**src/rtl/fetch_unit_if.sv**
```systemverilog
// Instruction-memory read bus: req/gnt/rvalid handshake between fetch (master) and memory (slave).
interface fetch_unit_if;
    logic        req;
    logic [31:0] addr;
    logic        gnt;
    logic        rvalid;
    logic [31:0] rdata;

    modport master (output req, addr, input gnt, rvalid, rdata);
    modport slave  (input req, addr, output gnt, rvalid, rdata);
endinterface

```
**src/rtl/fetch_unit.sv**
```systemverilog
// RV32I fetch stage: PC register, single outstanding imem read, hand-off to decode.
// Optional misaligned-next-PC trap enabled by defining FETCH_MISALIGN_CHK_EN.
module fetch_unit #(
    parameter logic [31:0] RESET_PC = 32'h0000_0000
) (
    input  logic          clk,
    input  logic          rst_n,
    input  logic [31:0]   next_pc,
    input  logic          next_pc_valid,
    fetch_unit_if.master  imem,
    output logic          inst_valid,
    output logic [31:0]   inst,
    output logic [31:0]   inst_pc,
    input  logic          inst_ready,
    output logic [31:0]   fetch_count,
    output logic          fetch_err
);

    typedef enum logic [2:0] {
        IDLE  = 3'd0,
        REQ   = 3'd1,
        WAIT  = 3'd2,
        VALID = 3'd3,
        NEXT  = 3'd4,
        ERR   = 3'd5
    } state_t;

    state_t      state, state_nxt;
    logic [31:0] pc, pc_nxt;
    logic        capture;
    logic        count_en;
    logic        take_pc;

    always_comb begin
        state_nxt = state;
        pc_nxt    = pc;
        capture   = 1'b0;
        count_en  = 1'b0;
        take_pc   = 1'b0;
        case (state)
            IDLE: state_nxt = REQ;
            REQ: begin
                if (imem.gnt && imem.rvalid) begin
                    capture   = 1'b1;
                    state_nxt = VALID;
                end else if (imem.gnt) begin
                    state_nxt = WAIT;
                end
            end
            WAIT: begin
                if (imem.rvalid) begin
                    capture   = 1'b1;
                    state_nxt = VALID;
                end
            end
            VALID: begin
                if (inst_ready) begin
                    count_en  = 1'b1;
                    state_nxt = NEXT;
                    take_pc   = next_pc_valid;
                end
            end
            NEXT:    take_pc = next_pc_valid;
            ERR:     state_nxt = ERR;
            default: state_nxt = IDLE;
        endcase

        if (take_pc) begin
`ifdef FETCH_MISALIGN_CHK_EN
            if (next_pc[1:0] != 2'b00) begin
                state_nxt = ERR;
            end else begin
                pc_nxt    = next_pc;
                state_nxt = REQ;
            end
`else
            pc_nxt    = next_pc & 32'hFFFF_FFFC;
            state_nxt = REQ;
`endif
        end
    end

    always_ff @(posedge clk or negedge rst_n) begin
        if (!rst_n) begin
            state       <= IDLE;
            pc          <= RESET_PC;
            inst        <= '0;
            inst_pc     <= '0;
            fetch_count <= '0;
        end else begin
            state <= state_nxt;
            pc    <= pc_nxt;
            if (capture) begin
                inst    <= imem.rdata;
                inst_pc <= pc;
            end
            if (count_en) begin
                fetch_count <= fetch_count + 32'd1;
            end
        end
    end

    // Outputs decode registered state only; no input reaches an output combinationally.
    assign imem.req   = (state == REQ);
    assign imem.addr  = pc;
    assign inst_valid = (state == VALID);

`ifdef FETCH_MISALIGN_CHK_EN
    assign fetch_err = (state == ERR);
`else
    assign fetch_err = 1'b0;
`endif

endmodule

```
**src/flat_wrapper.sv**
```systemverilog
// flat-port wrapper written by rule: the top's interface ports become plain ports
module fetch_unit_flat 
#(
    parameter logic [31:0] RESET_PC = 32'h0000_0000
)
  (clk, rst_n, next_pc, next_pc_valid, inst_valid, inst, inst_pc, inst_ready, fetch_count, fetch_err, imem_req, imem_addr, imem_gnt, imem_rvalid, imem_rdata);
  fetch_unit_if imem_i ();
  input  logic clk;
  input  logic rst_n;
  input  logic [31:0] next_pc;
  input  logic next_pc_valid;
  output logic inst_valid;
  output logic [31:0] inst;
  output logic [31:0] inst_pc;
  input  logic inst_ready;
  output logic [31:0] fetch_count;
  output logic fetch_err;
  output wire logic [$bits(imem_i.req)-1:0] imem_req;
  output wire logic [$bits(imem_i.addr)-1:0] imem_addr;
  input wire logic [$bits(imem_i.gnt)-1:0] imem_gnt;
  input wire logic [$bits(imem_i.rvalid)-1:0] imem_rvalid;
  input wire logic [$bits(imem_i.rdata)-1:0] imem_rdata;
  assign imem_req = imem_i.req;
  assign imem_addr = imem_i.addr;
  assign imem_i.gnt = imem_gnt;
  assign imem_i.rvalid = imem_rvalid;
  assign imem_i.rdata = imem_rdata;
  fetch_unit #(.RESET_PC(RESET_PC)) u_core (.clk(clk), .rst_n(rst_n), .next_pc(next_pc), .next_pc_valid(next_pc_valid), .imem(imem_i), .inst_valid(inst_valid), .inst(inst), .inst_pc(inst_pc), .inst_ready(inst_ready), .fetch_count(fetch_count), .fetch_err(fetch_err));
endmodule
```
**config.mk**
```make
export PLATFORM = ihp-sg13g2
export DESIGN_NAME = fetch_unit_flat
export DESIGN_NICKNAME = d
export VERILOG_FILES = /design/src/rtl/fetch_unit_if.sv /design/src/rtl/fetch_unit.sv /design/src/flat_wrapper.sv
export SDC_FILE = /design/constraint.sdc
export NUM_CORES = 1
export LEC_CHECK = 0
export BUFFER_PORTS_ARGS = -buffer_cell sg13g2_buf_1
export CAP_MARGIN = 20
export CORE_MARGIN = 20
export CORE_UTILIZATION = 50
export DETAILED_ROUTE_END_ITERATION = 16
export GPL_ROUTABILITY_DRIVEN = 1
export HOLD_SLACK_MARGIN = 0.03
export PLACE_DENSITY = 0.89
export RECOVER_POWER = 50
export SLEW_MARGIN = 20
export SYNTH_ARGS = -nofsm -noshare
export SYNTH_HDL_FRONTEND = slang
export SYNTH_SLANG_ARGS = --single-unit
```
**constraint.sdc**
```tcl
create_clock -name clk -period 1.52 [get_ports clk]
set_input_delay 0.152 -clock clk [delete_from_list [all_inputs] [get_ports clk]]
set_output_delay 0.152 -clock clk [all_outputs]
set_load 0.005 [all_outputs]
```
# Word-level counts from Yosys, hierarchy flattened
# Index checks and enable logic that the tools add are counted.
dict set report word_totals {
  input_bits 70
  output_inout_bits 131
  ff_bits 127
  word_cells 31
}
dict set report classes {
  reduce_logical 3
  addsub 1
  muxes 13
  eq_ne 9
}
# op count
set ops {}
lappend ops {{32-bit by 1-bit adder with 32-bit output, second input constant} 1}
lappend ops {{3-bit one-hot mux with 6 select lines} 1}
lappend ops {{3-bit 2-to-1 mux} 5}
lappend ops {{3-bit by 2-bit equality test with 1-bit output, second input constant} 2}
lappend ops {{3-bit equality test, second input constant} 2}
lappend ops {{1-bit 2-to-1 mux} 5}
lappend ops {{4-bit by 1-bit != test with 1-bit output, second input constant} 1}
lappend ops {{1-bit one-hot mux with 2 select lines} 2}
lappend ops {{4-bit AND reduction} 1}
lappend ops {{3-bit by 1-bit equality test with 1-bit output, second input constant} 1}
lappend ops {{3-bit logical NOT} 1}
lappend ops {{3-bit by 1-bit != test with 1-bit output, second input constant} 1}
lappend ops {{3-bit by 2-bit != test with 1-bit output, second input constant} 1}
lappend ops {{2-bit by 1-bit != test with 1-bit output, second input constant} 1}
lappend ops {{1-bit logical AND} 1}

# Logic depth before layout (Yosys ltp)
# Gate-level depths: netlist of the first run.
dict set report depth {
  depth_word 4
  depth_mapped 7
  depth_no_buf 4
}

# Worst setup path before layout of the first run
# No wires, ideal clock.
dict set report synth_timing {
  path_type {register -> register}
  start {register u_core.state[0]}
  end {register u_core.fetch_count[26]}
  t_arrival_ns 1.000
  period_less_slack_ns 1.123
  slack_ns 0.397
  required_ns 1.397
  n_path_buf 2
  path_stages_with_launch 7
  setup_time_ns 0.123
  cell_sequence {dfrbpq_1 > buf_16 > nand2b_2 > nor4_2 > buf_8 > nand4_1 > xnor2_1}
}
dict set report synth_via {
  elab_chain_cells 2
}
# item line_no
set synth_rtl {}
lappend synth_rtl {{from (decl)} fetch_unit.sv:28} ;# state_t state, state_nxt;
lappend synth_rtl {{from (signal assigned)} fetch_unit.sv:91} ;# state <= state_nxt;
lappend synth_rtl {{3-bit by 2-bit equality test with 1-bit output} fetch_unit.sv:40} ;# case (state)
lappend synth_rtl {{1-bit 2-to-1 mux} fetch_unit.sv:40}
lappend synth_rtl {{to (signal assigned)} fetch_unit.sv:98} ;# fetch_count <= fetch_count + 32'd1;
lappend synth_rtl {{to (decl)} fetch_unit.sv:15} ;# output logic [31:0] fetch_count,
# Every way passes these cells.
# A chain may end at the register's enable or synchronous reset.

# Final worst setup path of the first run
dict set report layout_timing {
  start {register u_core.state[2]}
  end {register u_core.fetch_count[26]}
}
# The elaborated chain is that of the path after synthesis.

==> summary.txt, run 1 <==
Outcome
  • Run status: complete, but fails checks
  • Failing checks: max-fanout violations

CTS
  • Clock Tree Root: buf_4
  • Clock Latency Late Sink: 0.43 ns
  • Post_cts resized: 0
  • CTS Buf Count: 49
  • CTS Sinks: 127
  • Buffers from clock root to sink, at most: 3
  • CTS tree: built
  • H-tree depth: 5
  • Clock transition at the registers of the reported paths: 0.04 ns

Yosys
  • Yosys warns: 1
  • Cells after synthesis: 367
  • Synth top cells by count: dfrbpq_1, mux2_1, xnor2_1
  • Post-synthesis cell type count: 30
  • Avg Inst Size Synth: 26.0 µm²
  • Sequential area share after synthesis: 65.3%
  • FF+latch count, synth: 127
  • Most frequent cell after synthesis: dfrbpq_1
  • Synth top area share: 65.3%
  • Ys flop type: dfrbpq_1
  • Mapped Area: 9530 µm²
  • Area contributors post-synth: dfrbpq_1, mux2_1, xnor2_1
  • Post-synth top area cell: dfrbpq_1

Die
  • DIE AREA: 31700 µm²
  • Tapcells inserted: 0
  • Die Ht: 178 µm
  • Rows: 35
  • Initial Util: 52.3%
  • Core ar.: 18200 µm²
  • Die W: 178 µm
  • # IOs: 201

Route
  • First-pass DRT Iterations: 4
  • Top sig layer: Metal4
  • WL/cell: 34.7 µm
  • Remaining antenna violation count: 0
  • Routed vias/inst: 6.12
  • Metal4 Wirelength: 1050 µm
  • WL Metal3: 9470 µm
  • Routed WL: 24400 µm
  • DR DRC count: 0
  • Metal2 WL: 13900 µm
  • DRT iter0 DRCs: 277
  • DR vias: 4310

Global routing
  • First-pass GRT wire length: 35600 µm
  • Gr usage total: 10.3%
  • Total gr overflow: 0
  • Initial antenna violation count: 0
  • Vias in the first global route: 4359
  • Largest net degree at the start of global routing: 17

STA
  • Max Freq: 712 MHz
  • Clock Skew: 0.0107 ns
  • Rel. slew slack: 88.1%
  • Final max-slew violation count: 0
  • Worst Tran Pin Value: 0.299 ns
  • Setup TNS: 0 ns
  • Period minus WS final: 1.40 ns
  • RSZ-0062 raised after global routing: no
  • Max-fanout violation count: 1
  • Final period utilization: 92.4%
  • Final WS setup: 0.116 ns
  • Final Hold Fails: 0
  • Setup violators final: 0

Cells and area
  • Fin nets: 775
  • Number of diodes: 0
  • Design Area, Final: 13100 µm²
  • Storage element area: 6220 µm²
  • Share of cells above drive strength 1: 9.23%
  • Fillers: 695
  • Area growth, synth to finish: 37.3%
  • Multi-input logic area: 3020 µm²

Setup path
  • Buf/Inv on CP: 1
  • Worst EP arrival: 1.70 ns
  • Crit path capture type: flop
  • Critical path's slowest cell: nor4_2
  • Req. time, crit path: 1.82 ns
  • CP startpoint kind: flop
  • Crit-path max FO: 8
  • Worst Path Class, Setup: reg -> reg
  • CP cell instances: nand2b_2, nor4_2, buf_1, nand4_1, xnor2_1
  • Cell family with most CP delay: simple AND/OR/NAND/NOR gates
  • Largest stage delay on the critical path: 0.31 ns

Hold path
  • Worst min path class: in -> reg

Place
  • Count of input and output buffers: 193
  • GP Congestion: 0.557
  • Detailed placement HPWL: 16400 µm
  • Place WS: 0.0351 ns
  • Placement Cell Area: 11200 µm²

Pwr
  • Cell Pwr Density: 928 nW/µm²
  • Overall Power: 12.1 mW
  • Static leakage: 444 nW
  • Worst ir drop on vdd: 11.4 mV

Run
  • Max-Cap Viols: 0
## per-stage QoR
| step | util, % | hold WS [ns] | instances |
|---|---|---|---|
| 2_1_floorplan | - | 0.249 | 371 |
| 3_3_place_gp | 61.4 | 0.266 | 587 |
| 3_5_place_dp | 61.4 | 0.273 | 588 |
| 4_1_cts | 71.9 | 0.0351 | 702 |
| 5_1_grt | 71.8 | 0.0611 | 704 |
| 6_report | 71.8 | 0.0406 | 704 |
## worst min-delay path, delay by kind of cell
kind                      cells  cell delay (ns)
xor gates and xnor gates      1             0.06
buffers and inverters         1             0.11
and+or+nand+nor               1             0.09
## cells in the final DEF (no fill, tap or decap)
cell type and instances:
a21o_1 1, nand2b_2 1, mux2_1 92, inv_1 4
nand4_1 14, nand2_1 15, and4_2 1, xor2_1 8
tielo 5, xnor2_1 24, and3_1 4, buf_4 38
a22oi_1 3, buf_8 21, nand2b_1 4, dlygate4sd3_1 64
and4_1 4, nor3_1 2, nor2_1 4, buf_2 2
and2_1 6, nor3_2 1, dfrbpq_1 127, nor4_1 7
nor4_2 1, or2_1 1, nor2b_1 3, a21oi_1 2
nand3_1 11, buf_1 230, o21ai_1 4
## per-layer routing
metal | vias to the layer above | GRT usage [%]
Metal4 | 0 | 0.389
Metal2 | 2097 | 29.4
Metal1 | 2071 | -
Metal5 | - | 0
Metal3 | 142 | 13.3
## path summary, 6_finish.rpt
| check | startpoint | endpoint | slack (ns) | cells after the start |
|---|---|---|---|---|
| min in group asynchronous | rst_n | u_core.inst_pc[28]$_DFFE_PN0P_ | 0.07 | 1 |
| max in group asynchronous | rst_n | u_core.inst[9]$_DFFE_PN0P_ | 0.77 | 4 |
| worst max register to register | u_core.state[2]$_DFFE_PN0P_ | u_core.fetch_count[26]$_DFFE_PN0P_ | 0.12 | 5 |
| worst min register to register | u_core.fetch_count[31]$_DFFE_PN0P_ | u_core.fetch_count[31]$_DFFE_PN0P_ | 0.28 | 1 |
| worst max-delay path | u_core.state[2]$_DFFE_PN0P_ | u_core.fetch_count[26]$_DFFE_PN0P_ | 0.12 | 5 |
| worst min-delay path | inst_ready | u_core.fetch_count[1]$_DFFE_PN0P_ | 0.04 | 3 |
## flip-flops by register name, summed over array words and instances (netlist names)
name and count:
u_core.inst_pc 30, u_core.state 3, u_core.inst 32, u_core.fetch_count 32
u_core.imem.addr 30
## power by group
| group | switching, mW | internal (mW) |
|---|---|---|
| combinational | 1.16 | 1.52 |
| sequential | 0.587 | 6.32 |
| clock | 1.01 | 1.56 |
| total | 2.75 | 9.39 |
## cell type report
class | count | share of cell area (%)
timing repair buffer | 306 | 22.3
multi-input combinational | 213 | 23.1
tie | 5 | 0.277
inverter | 3 | 0.125
clock buffer | 49 | 6.55
sequential | 127 | 47.6
clock inverter | 1 | 0.0416
## cell families (layout without fill, tap and decap cells)
logic type	Yosys count	in the layout	share of synthesized area, %
DFF	127	127	65.3
muxes	92	92	17.5
and+or+nand+nor	79	79	8.28
xor gates and xnor gates	32	32	4.87
buffers and inverters	26	359	2.91
AOI/OAI and AO/OA	10	10	1.05
other	1	5	0.0762
## timing repair
action / 4_1_cts / 5_1_grt
hold buffers: 64 / 0
endpoints found under the hold margin: 64 / 0
setup buffers: 0 / 2
endpoints found under the setup margin: 0 / 23
Note: power is estimated with default switching activity, not from simulation.
==> inputs of run 2 (changes only) <==
CELL_PAD_IN_SITES_DETAIL_PLACEMENT = 1   (was unset)
CELL_PAD_IN_SITES_GLOBAL_PLACEMENT = 1   (was unset)
CORE_UTILIZATION = 41   (was 50)
GPL_TIMING_DRIVEN = 1   (was unset)
==> run 2 against run 1 <==
Net effect:
- the run still ends with max-fanout violations unresolved
- first-iteration DRC count fell by 14%
- routed wire length grew 5.7%
- global-route usage decreased by 0.92 points
- core utilization is 11 points lower
- critical path depth up 1
- sequential share of layout area shrank 1.9 points
- setup slack gained 0.0029 ns
- flip-flop and latch count unchanged
- register-to-register slack is essentially flat
- worst hold slack improved by 0.029 ns
- critical path type unchanged
==> summary.txt, run 2 (same netlist as run 1, synthesis figures left out) <==
Global routing
  • Initial antenna violation count: 0 (unchanged)
  • Largest net degree at the start of global routing: 17 (unchanged)
  • Total gr overflow: 0 (unchanged)
  • Vias in the first global route: 4580 (was 4359)
  • First-pass GRT wire length: 37800 µm (was 35600 µm)
  • Gr usage total: 9.35% (was 10.3%)

CTS
  • Postcts setup bufs: 0 (unchanged)
  • Buffers from clock root to sink, at most: 3 (unchanged)
  • Clock Tree Root: buf_8 (was buf_4)
  • Clock transition at the registers of the reported paths: 0.02 ns (was 0.04 ns)
  • CTS Buf Count: 49 (unchanged)
  • CTS tree: built (unchanged)
  • CTS Sinks: 127 (unchanged)
  • H-tree depth: 5 (unchanged)
  • Clock Latency Late Sink: 0.37 ns (was 0.43 ns)

Setup path
  • CP Launch Point: u_core.state[1]$_DFFE_PN0P_ (was u_core.state[2]$_DFFE_PN0P_)
  • Crit-path max FO: 8 (unchanged)
  • CP startpoint kind: flop (unchanged)
  • Worst EP arrival: 1.64 ns (was 1.70 ns)
  • Worst Path Class, Setup: reg -> reg (unchanged)
  • Critical R2R Launch: u_core.state[1]$_DFFE_PN0P_ (was u_core.state[2]$_DFFE_PN0P_)
  • R2r worst-path depth: 6 (was 5)
  • Crit path capture type: flop (unchanged)
  • Req. time, crit path: 1.76 ns (was 1.82 ns)

Hold path
  • Worst hold stages: 3 (unchanged)
  • Worst min path class: in -> reg (unchanged)
  • Beginning of the worst hold path: next_pc_valid (was inst_ready)

Route
  • DR vias: 4206 (was 4310)
  • DR DRC count: 0 (unchanged)
  • Routed WL: 25800 µm (was 24400 µm)
  • First-pass DRT Iterations: 4 (unchanged)
  • DRT iter0 DRCs: 237 (was 277)
  • Remaining antenna violation count: 0 (unchanged)
  • WL/cell: 36.7 µm (was 34.7 µm)
  • Routed vias/inst: 5.99 (was 6.12)

Die
  • # IOs: 201 (unchanged)
  • Core ar.: 22400 µm² (was 18200 µm²)
  • Rows: 39 (was 35)
  • Die W: 192 µm (was 178 µm)
  • Initial Util: 42.5% (was 52.3%)
  • DIE AREA: 37000 µm² (was 31700 µm²)
  • Die Ht: 192 µm (was 178 µm)
  • Tapcells inserted: 0 (unchanged)

Cells and area
  • Design Area, Final: 13600 µm² (was 13100 µm²)
  • Commonest non-fill, non-tap cell in the layout: buf_1 (unchanged)
  • Most frequent cells in the layout: buf_1, dfrbpq_1, mux2_1 (unchanged)
  • Multi-input logic area: 3030 µm² (was 3020 µm²)
  • Share of cells above drive strength 1: 8.97% (was 9.23%)
  • Fillers: 1281 (was 695)
  • Area growth, synth to finish: 42.9% (was 37.3%)
  • Non-Filler Instances: 702 (was 704)
  • Storage element area: 6220 µm² (unchanged)
  • Number of diodes: 0 (unchanged)
  • Fin nets: 773 (was 775)
  • Largest registers: u_core.fetch_count: 32 flops, u_core.inst: 32 flops (unchanged)

STA
  • Period minus WS final: 1.40 ns (about the same)
  • Setup violators final: 0 (unchanged)
  • Final Hold Fails: 0 (unchanged)
  • Clock Skew: 0.00990 ns (was 0.0107 ns)
  • Max Freq: 714 MHz (was 712 MHz)
  • Max-fanout violation count: 1 (unchanged)
  • Rel. slew slack: 84.9% (was 88.1%)
  • Worst Tran Pin Value: 0.379 ns (was 0.299 ns)
  • Final period utilization: 92.2% (was 92.4%)
  • RSZ-0062 raised after global routing: no (unchanged)
  • Setup TNS: 0 ns (unchanged)
  • Final max-slew violation count: 0 (unchanged)

Outcome
  • Failing checks: max-fanout violations (unchanged)
  • Run status: complete, but fails checks (unchanged)

Pwr
  • Worst ir drop on vdd: 14.2 mV (was 11.4 mV)
  • Overall Power: 13.9 mW (was 12.1 mW)
  • Static leakage: 610 nW (was 444 nW)
  • Cell Pwr Density: 1020 nW/µm² (was 928 nW/µm²)

Place
  • Inst Count DP: 590 (was 588)
  • Count of input and output buffers: 193 (unchanged)
  • Detailed placement HPWL: 17600 µm (was 16400 µm)
  • Placement Cell Area: 11100 µm² (was 11200 µm²)
  • GP Congestion: 0.550 (was 0.557)

Run
  • Max-Cap Viols: 0 (unchanged)
run 2: layer usage:
layer	GRT usage [%]	wire (µm)	vias up
Metal1	-	-	2071
Metal2	26.1	15200	2081
Metal3	12.7	10300	54
Metal4	0.134	292	0
Metal5	0	0	-
run 2: per-stage QoR:
stage | hold slack, ns | util [%] | worst slack [ns]
floorplan | 0.249 | - | 0.397
global placement | 0.269 | 49.5 | 0.0638
detailed placement | 0.268 | 49.5 | 0.00737
CTS | 0.0563 | 60.8 | 0.0269
global route | 0.0694 | 60.7 | 0.0259
finish | 0.0692 | 60.7 | 0.119
run 2: area by class of cell:
type,count,share of cell area [%]
flip-flops and latches,127,45.7
multi-input cells,213,22.3
repair buffers,304,20.6
clock buffers,49,11.0
tie cells,5,0.267
inverters,3,0.120
clock inverters,1,0.0400
run 2: final timing paths:
kind | to | slack [ns]
max | u_core.inst[2]$_DFFE_PN0P_ | 0.12
min | u_core.state[2]$_DFFE_PN0P_ | 0.07
max reg2reg | u_core.inst[2]$_DFFE_PN0P_ | 0.12
min reg2reg | u_core.fetch_count[31]$_DFFE_PN0P_ | 0.28
max in group asynchronous | u_core.inst[21]$_DFFE_PN0P_ | 0.70
min in group asynchronous | u_core.imem.addr[28]$_DFFE_PN0P_ | 0.25
run 2: worst max-delay path, cell delays in order, from the launching register on:
cell and delay, ns:
dfrbpq_1 0.22, nor2b_1 0.17, a21oi_1 0.12, nor3_2 0.11, buf_2 0.18, buf_1 0.25, mux2_1 0.23
run 2: power by group:
group          internal [mW]  switching (mW)  total [mW]
Combinational           1.44            1.15        2.59
Clock                   3.11            1.24        4.35
Sequential              6.33           0.583        6.91
Total                   10.9            2.97        13.9
run 2: timing repair:
action,4_1_cts,5_1_grt
gates resized for setup,0,2
endpoints found under the setup margin,0,37
hold buffers,62,0
hold endpoints to repair,62,0
==> inputs of run 3 (changes only) <==
MAX_ROUTING_LAYER = Metal4   (was unset)
==> run 3 against run 2 <==
Net effect:
- the run still ends with max-fanout violations unresolved
- final area is essentially flat
- maximum frequency is 0.66% higher
- largest cell class unchanged
- worst hold slack better by 0.00064 ns
- critical endpoint is now u_core.fetch_count[21]$_DFFE_PN0P_
- via count down 1.3%
- critical path type unchanged
- first-iteration DRC count grew 0.84%
- setup slack gained 0.0092 ns
- non-clock buffer count is the same
==> summary.txt, run 3 (same netlist as run 1, synthesis figures left out) <==
Global routing
  • First-pass GRT wire length: 38000 µm (was 37800 µm)
  • Initial antenna violation count: 0 (unchanged)
  • Gr usage total: 13.0% (was 9.35%)
  • Vias in the first global route: 4593 (was 4580)
  • Total gr overflow: 0 (unchanged)
  • Largest net degree at the start of global routing: 17 (unchanged)

Die
  • Initial Util: 42.5% (unchanged)
  • Core ar.: 22400 µm² (unchanged)
  • DIE AREA: 37000 µm² (unchanged)
  • # IOs: 201 (unchanged)
  • Tapcells inserted: 0 (unchanged)
  • Die W: 192 µm (unchanged)
  • Die Ht: 192 µm (unchanged)
  • Rows: 39 (unchanged)

Place
  • Count of input and output buffers: 193 (unchanged)
  • Place WS: 0.00737 ns (unchanged)
  • Detailed placement HPWL: 17600 µm (unchanged)
  • Placement Cell Area: 11100 µm² (unchanged)
  • GP Congestion: 0.685 (was 0.550)

STA
  • Worst Tran Pin Value: 0.380 ns (was 0.379 ns)
  • Setup TNS: 0 ns (unchanged)
  • RSZ-0062 raised after global routing: no (unchanged)
  • Final max-slew violation count: 0 (unchanged)
  • Final period utilization: 91.6% (was 92.2%)
  • Max-fanout violation count: 1 (unchanged)
  • Clock Skew: 0.0102 ns (was 0.00990 ns)
  • Max Freq: 718 MHz (was 714 MHz)
  • Final Hold Fails: 0 (unchanged)
  • Period minus WS final: 1.39 ns (was 1.40 ns)
  • Final WS setup: 0.128 ns (was 0.119 ns)
  • Setup violators final: 0 (unchanged)
  • Rel. slew slack: 84.8% (was 84.9%)

Cells and area
  • Fillers: 1282 (was 1281)
  • Final Util: 60.7% (about the same)
  • Design Area, Final: 13600 µm² (about the same)
  • Share of cells above drive strength 1: 9.12% (was 8.97%)
  • Most frequent cells in the layout: buf_1, dfrbpq_1, mux2_1 (unchanged)
  • Commonest non-fill, non-tap cell in the layout: buf_1 (unchanged)
  • Largest registers: u_core.fetch_count: 32 flops, u_core.inst: 32 flops (unchanged)
  • Area growth, synth to finish: 42.9% (about the same)
  • Storage element area: 6220 µm² (unchanged)
  • Number of diodes: 0 (unchanged)
  • Multi-input logic area: 3030 µm² (unchanged)
  • Fin nets: 773 (unchanged)

Outcome
  • Run status: complete, but fails checks (unchanged)
  • Failing checks: max-fanout violations (unchanged)

Pwr
  • Overall Power: 13.9 mW (about the same)
  • Cell Pwr Density: 1020 nW/µm² (about the same)
  • Worst ir drop on vdd: 14.3 mV (was 14.2 mV)
  • Static leakage: 610 nW (about the same)

Setup path
  • R2r worst-path depth: 5 (was 6)
  • Critical R2R Launch: u_core.state[2]$_DFFE_PN0P_ (was u_core.state[1]$_DFFE_PN0P_)
  • Req. time, crit path: 1.77 ns (was 1.76 ns)
  • CP startpoint kind: flop (unchanged)
  • Flop2flop setup slack: 0.13 ns (was 0.12 ns)
  • Critical path's slowest cell: nor4_2 (was buf_1)
  • Crit-path max FO: 8 (unchanged)
  • Worst EP arrival: 1.64 ns (about the same)
  • Crit path capture type: flop (unchanged)
  • Critical R2R Capture: u_core.fetch_count[21]$_DFFE_PN0P_ (was u_core.inst[2]$_DFFE_PN0P_)
  • CP cell instances: nand2b_2, nor4_2, buf_8, nand4_1, xnor2_1 (was nor2b_1, a21oi_1, nor3_2, buf_2, buf_1, mux2_1)
  • Largest stage delay on the critical path: 0.37 ns (was 0.25 ns)
  • Worst Path Class, Setup: reg -> reg (unchanged)

Route
  • DRT iter0 DRCs: 239 (was 237)
  • First-pass DRT Iterations: 4 (unchanged)
  • DR DRC count: 0 (unchanged)
  • Remaining antenna violation count: 0 (unchanged)
  • Routed WL: 25800 µm (about the same)
  • DR vias: 4151 (was 4206)
  • Routed vias/inst: 5.91 (was 5.99)
  • WL/cell: 36.8 µm (was 36.7 µm)

Hold path
  • Worst Hold End: u_core.state[2]$_DFFE_PN0P_ (unchanged)
  • Worst min path class: in -> reg (unchanged)
  • Worst hold stages: 3 (unchanged)
  • Beginning of the worst hold path: next_pc_valid (unchanged)

CTS
  • Clock Latency Late Sink: 0.37 ns (about the same)
  • H-tree depth: 5 (unchanged)
  • CTS Sinks: 127 (unchanged)
  • Clock Tree Root: buf_8 (unchanged)
  • Clock transition at the registers of the reported paths: 0.02 ns (about the same)
  • Buffers from clock root to sink, at most: 3 (unchanged)
  • CTS tree: built (unchanged)
  • Postcts setup bufs: 0 (unchanged)
  • CTS Buf Count: 49 (unchanged)

Run
  • Max-Cap Viols: 0 (unchanged)
-- run 3: changes by cell type in the layout (fill, tap and decap cells not counted) --
cell	change
buf_1	-1
buf_2	+1
-- run 3: area by class of cell --
type                    count  share of cell area (%)
flip-flops and latches    127                    45.7
multi-input cells         213                    22.3
repair buffers            304                    20.6
clock buffers              49                    11.0
tie cells                   5                   0.267
inverters                   3                   0.120
clock inverters             1                  0.0400
-- run 3: power breakdown --
group          total, mW  switching [mW]  internal, mW
sequential          6.91           0.581          6.33
combinational       2.59            1.15          1.44
clock               4.36            1.25          3.11
total               13.9            2.97          10.9
-- run 3: routing by layer --
metal	routed length [µm]	track usage, %	up-vias	part of all wire (%)
Metal1	-	-	2072	-
Metal2	15200	26.1	2023	59
Metal3	10200	12.7	56	40
Metal4	413	0.207	0	1.6
Metal5	0	-	-	0
-- run 3: critical path, delay by kind of cell (launching register included) --
family	cells	cell delay, ns
AND/OR/NAND/NOR	3	0.73
buffers and inverters	1	0.18
flip-flops	1	0.24
XOR/XNOR	1	0.12
-- run 3: through the flow --
step / std cells / hold WS, ns
after global placement: 590 / 0.269
final: 702 / 0.0699
after floorplan: 371 / 0.249
after detailed placement: 590 / 0.268
after global routing: 702 / 0.0692
after CTS: 702 / 0.0563
-- run 3: worst max path at each step --
| stage | from | endpoint | slack (ns) | cells past startpoint |
|---|---|---|---|---|
| after floorplan | u_core.state[0]$_DFFE_PN0P_ | u_core.fetch_count[26]$_DFFE_PN0P_ | 0.40 | 6 |
| after global placement | imem_gnt | u_core.inst_pc[21]$_DFFE_PN0P_ | 0.06 | 7 |
| after detailed placement | imem_gnt | u_core.inst[20]$_DFFE_PN0P_ | 0.007 | 7 |
| after CTS | u_core.state[1]$_DFFE_PN0P_ | u_core.inst[20]$_DFFE_PN0P_ | 0.03 | 6 |
| after global routing | u_core.state[2]$_DFFE_PN0P_ | u_core.fetch_count[23]$_DFFE_PN0P_ | 0.02 | 5 |
| final | u_core.state[2]$_DFFE_PN0P_ | u_core.fetch_count[21]$_DFFE_PN0P_ | 0.13 | 5 |
-- run 3: repair_timing --
item / 4_1_cts / 5_1_grt
resized for setup: 0 / 3
hold buffers: 62 / 0
endpoints found under the setup margin: 0 / 37
hold endpoints to repair: 62 / 0
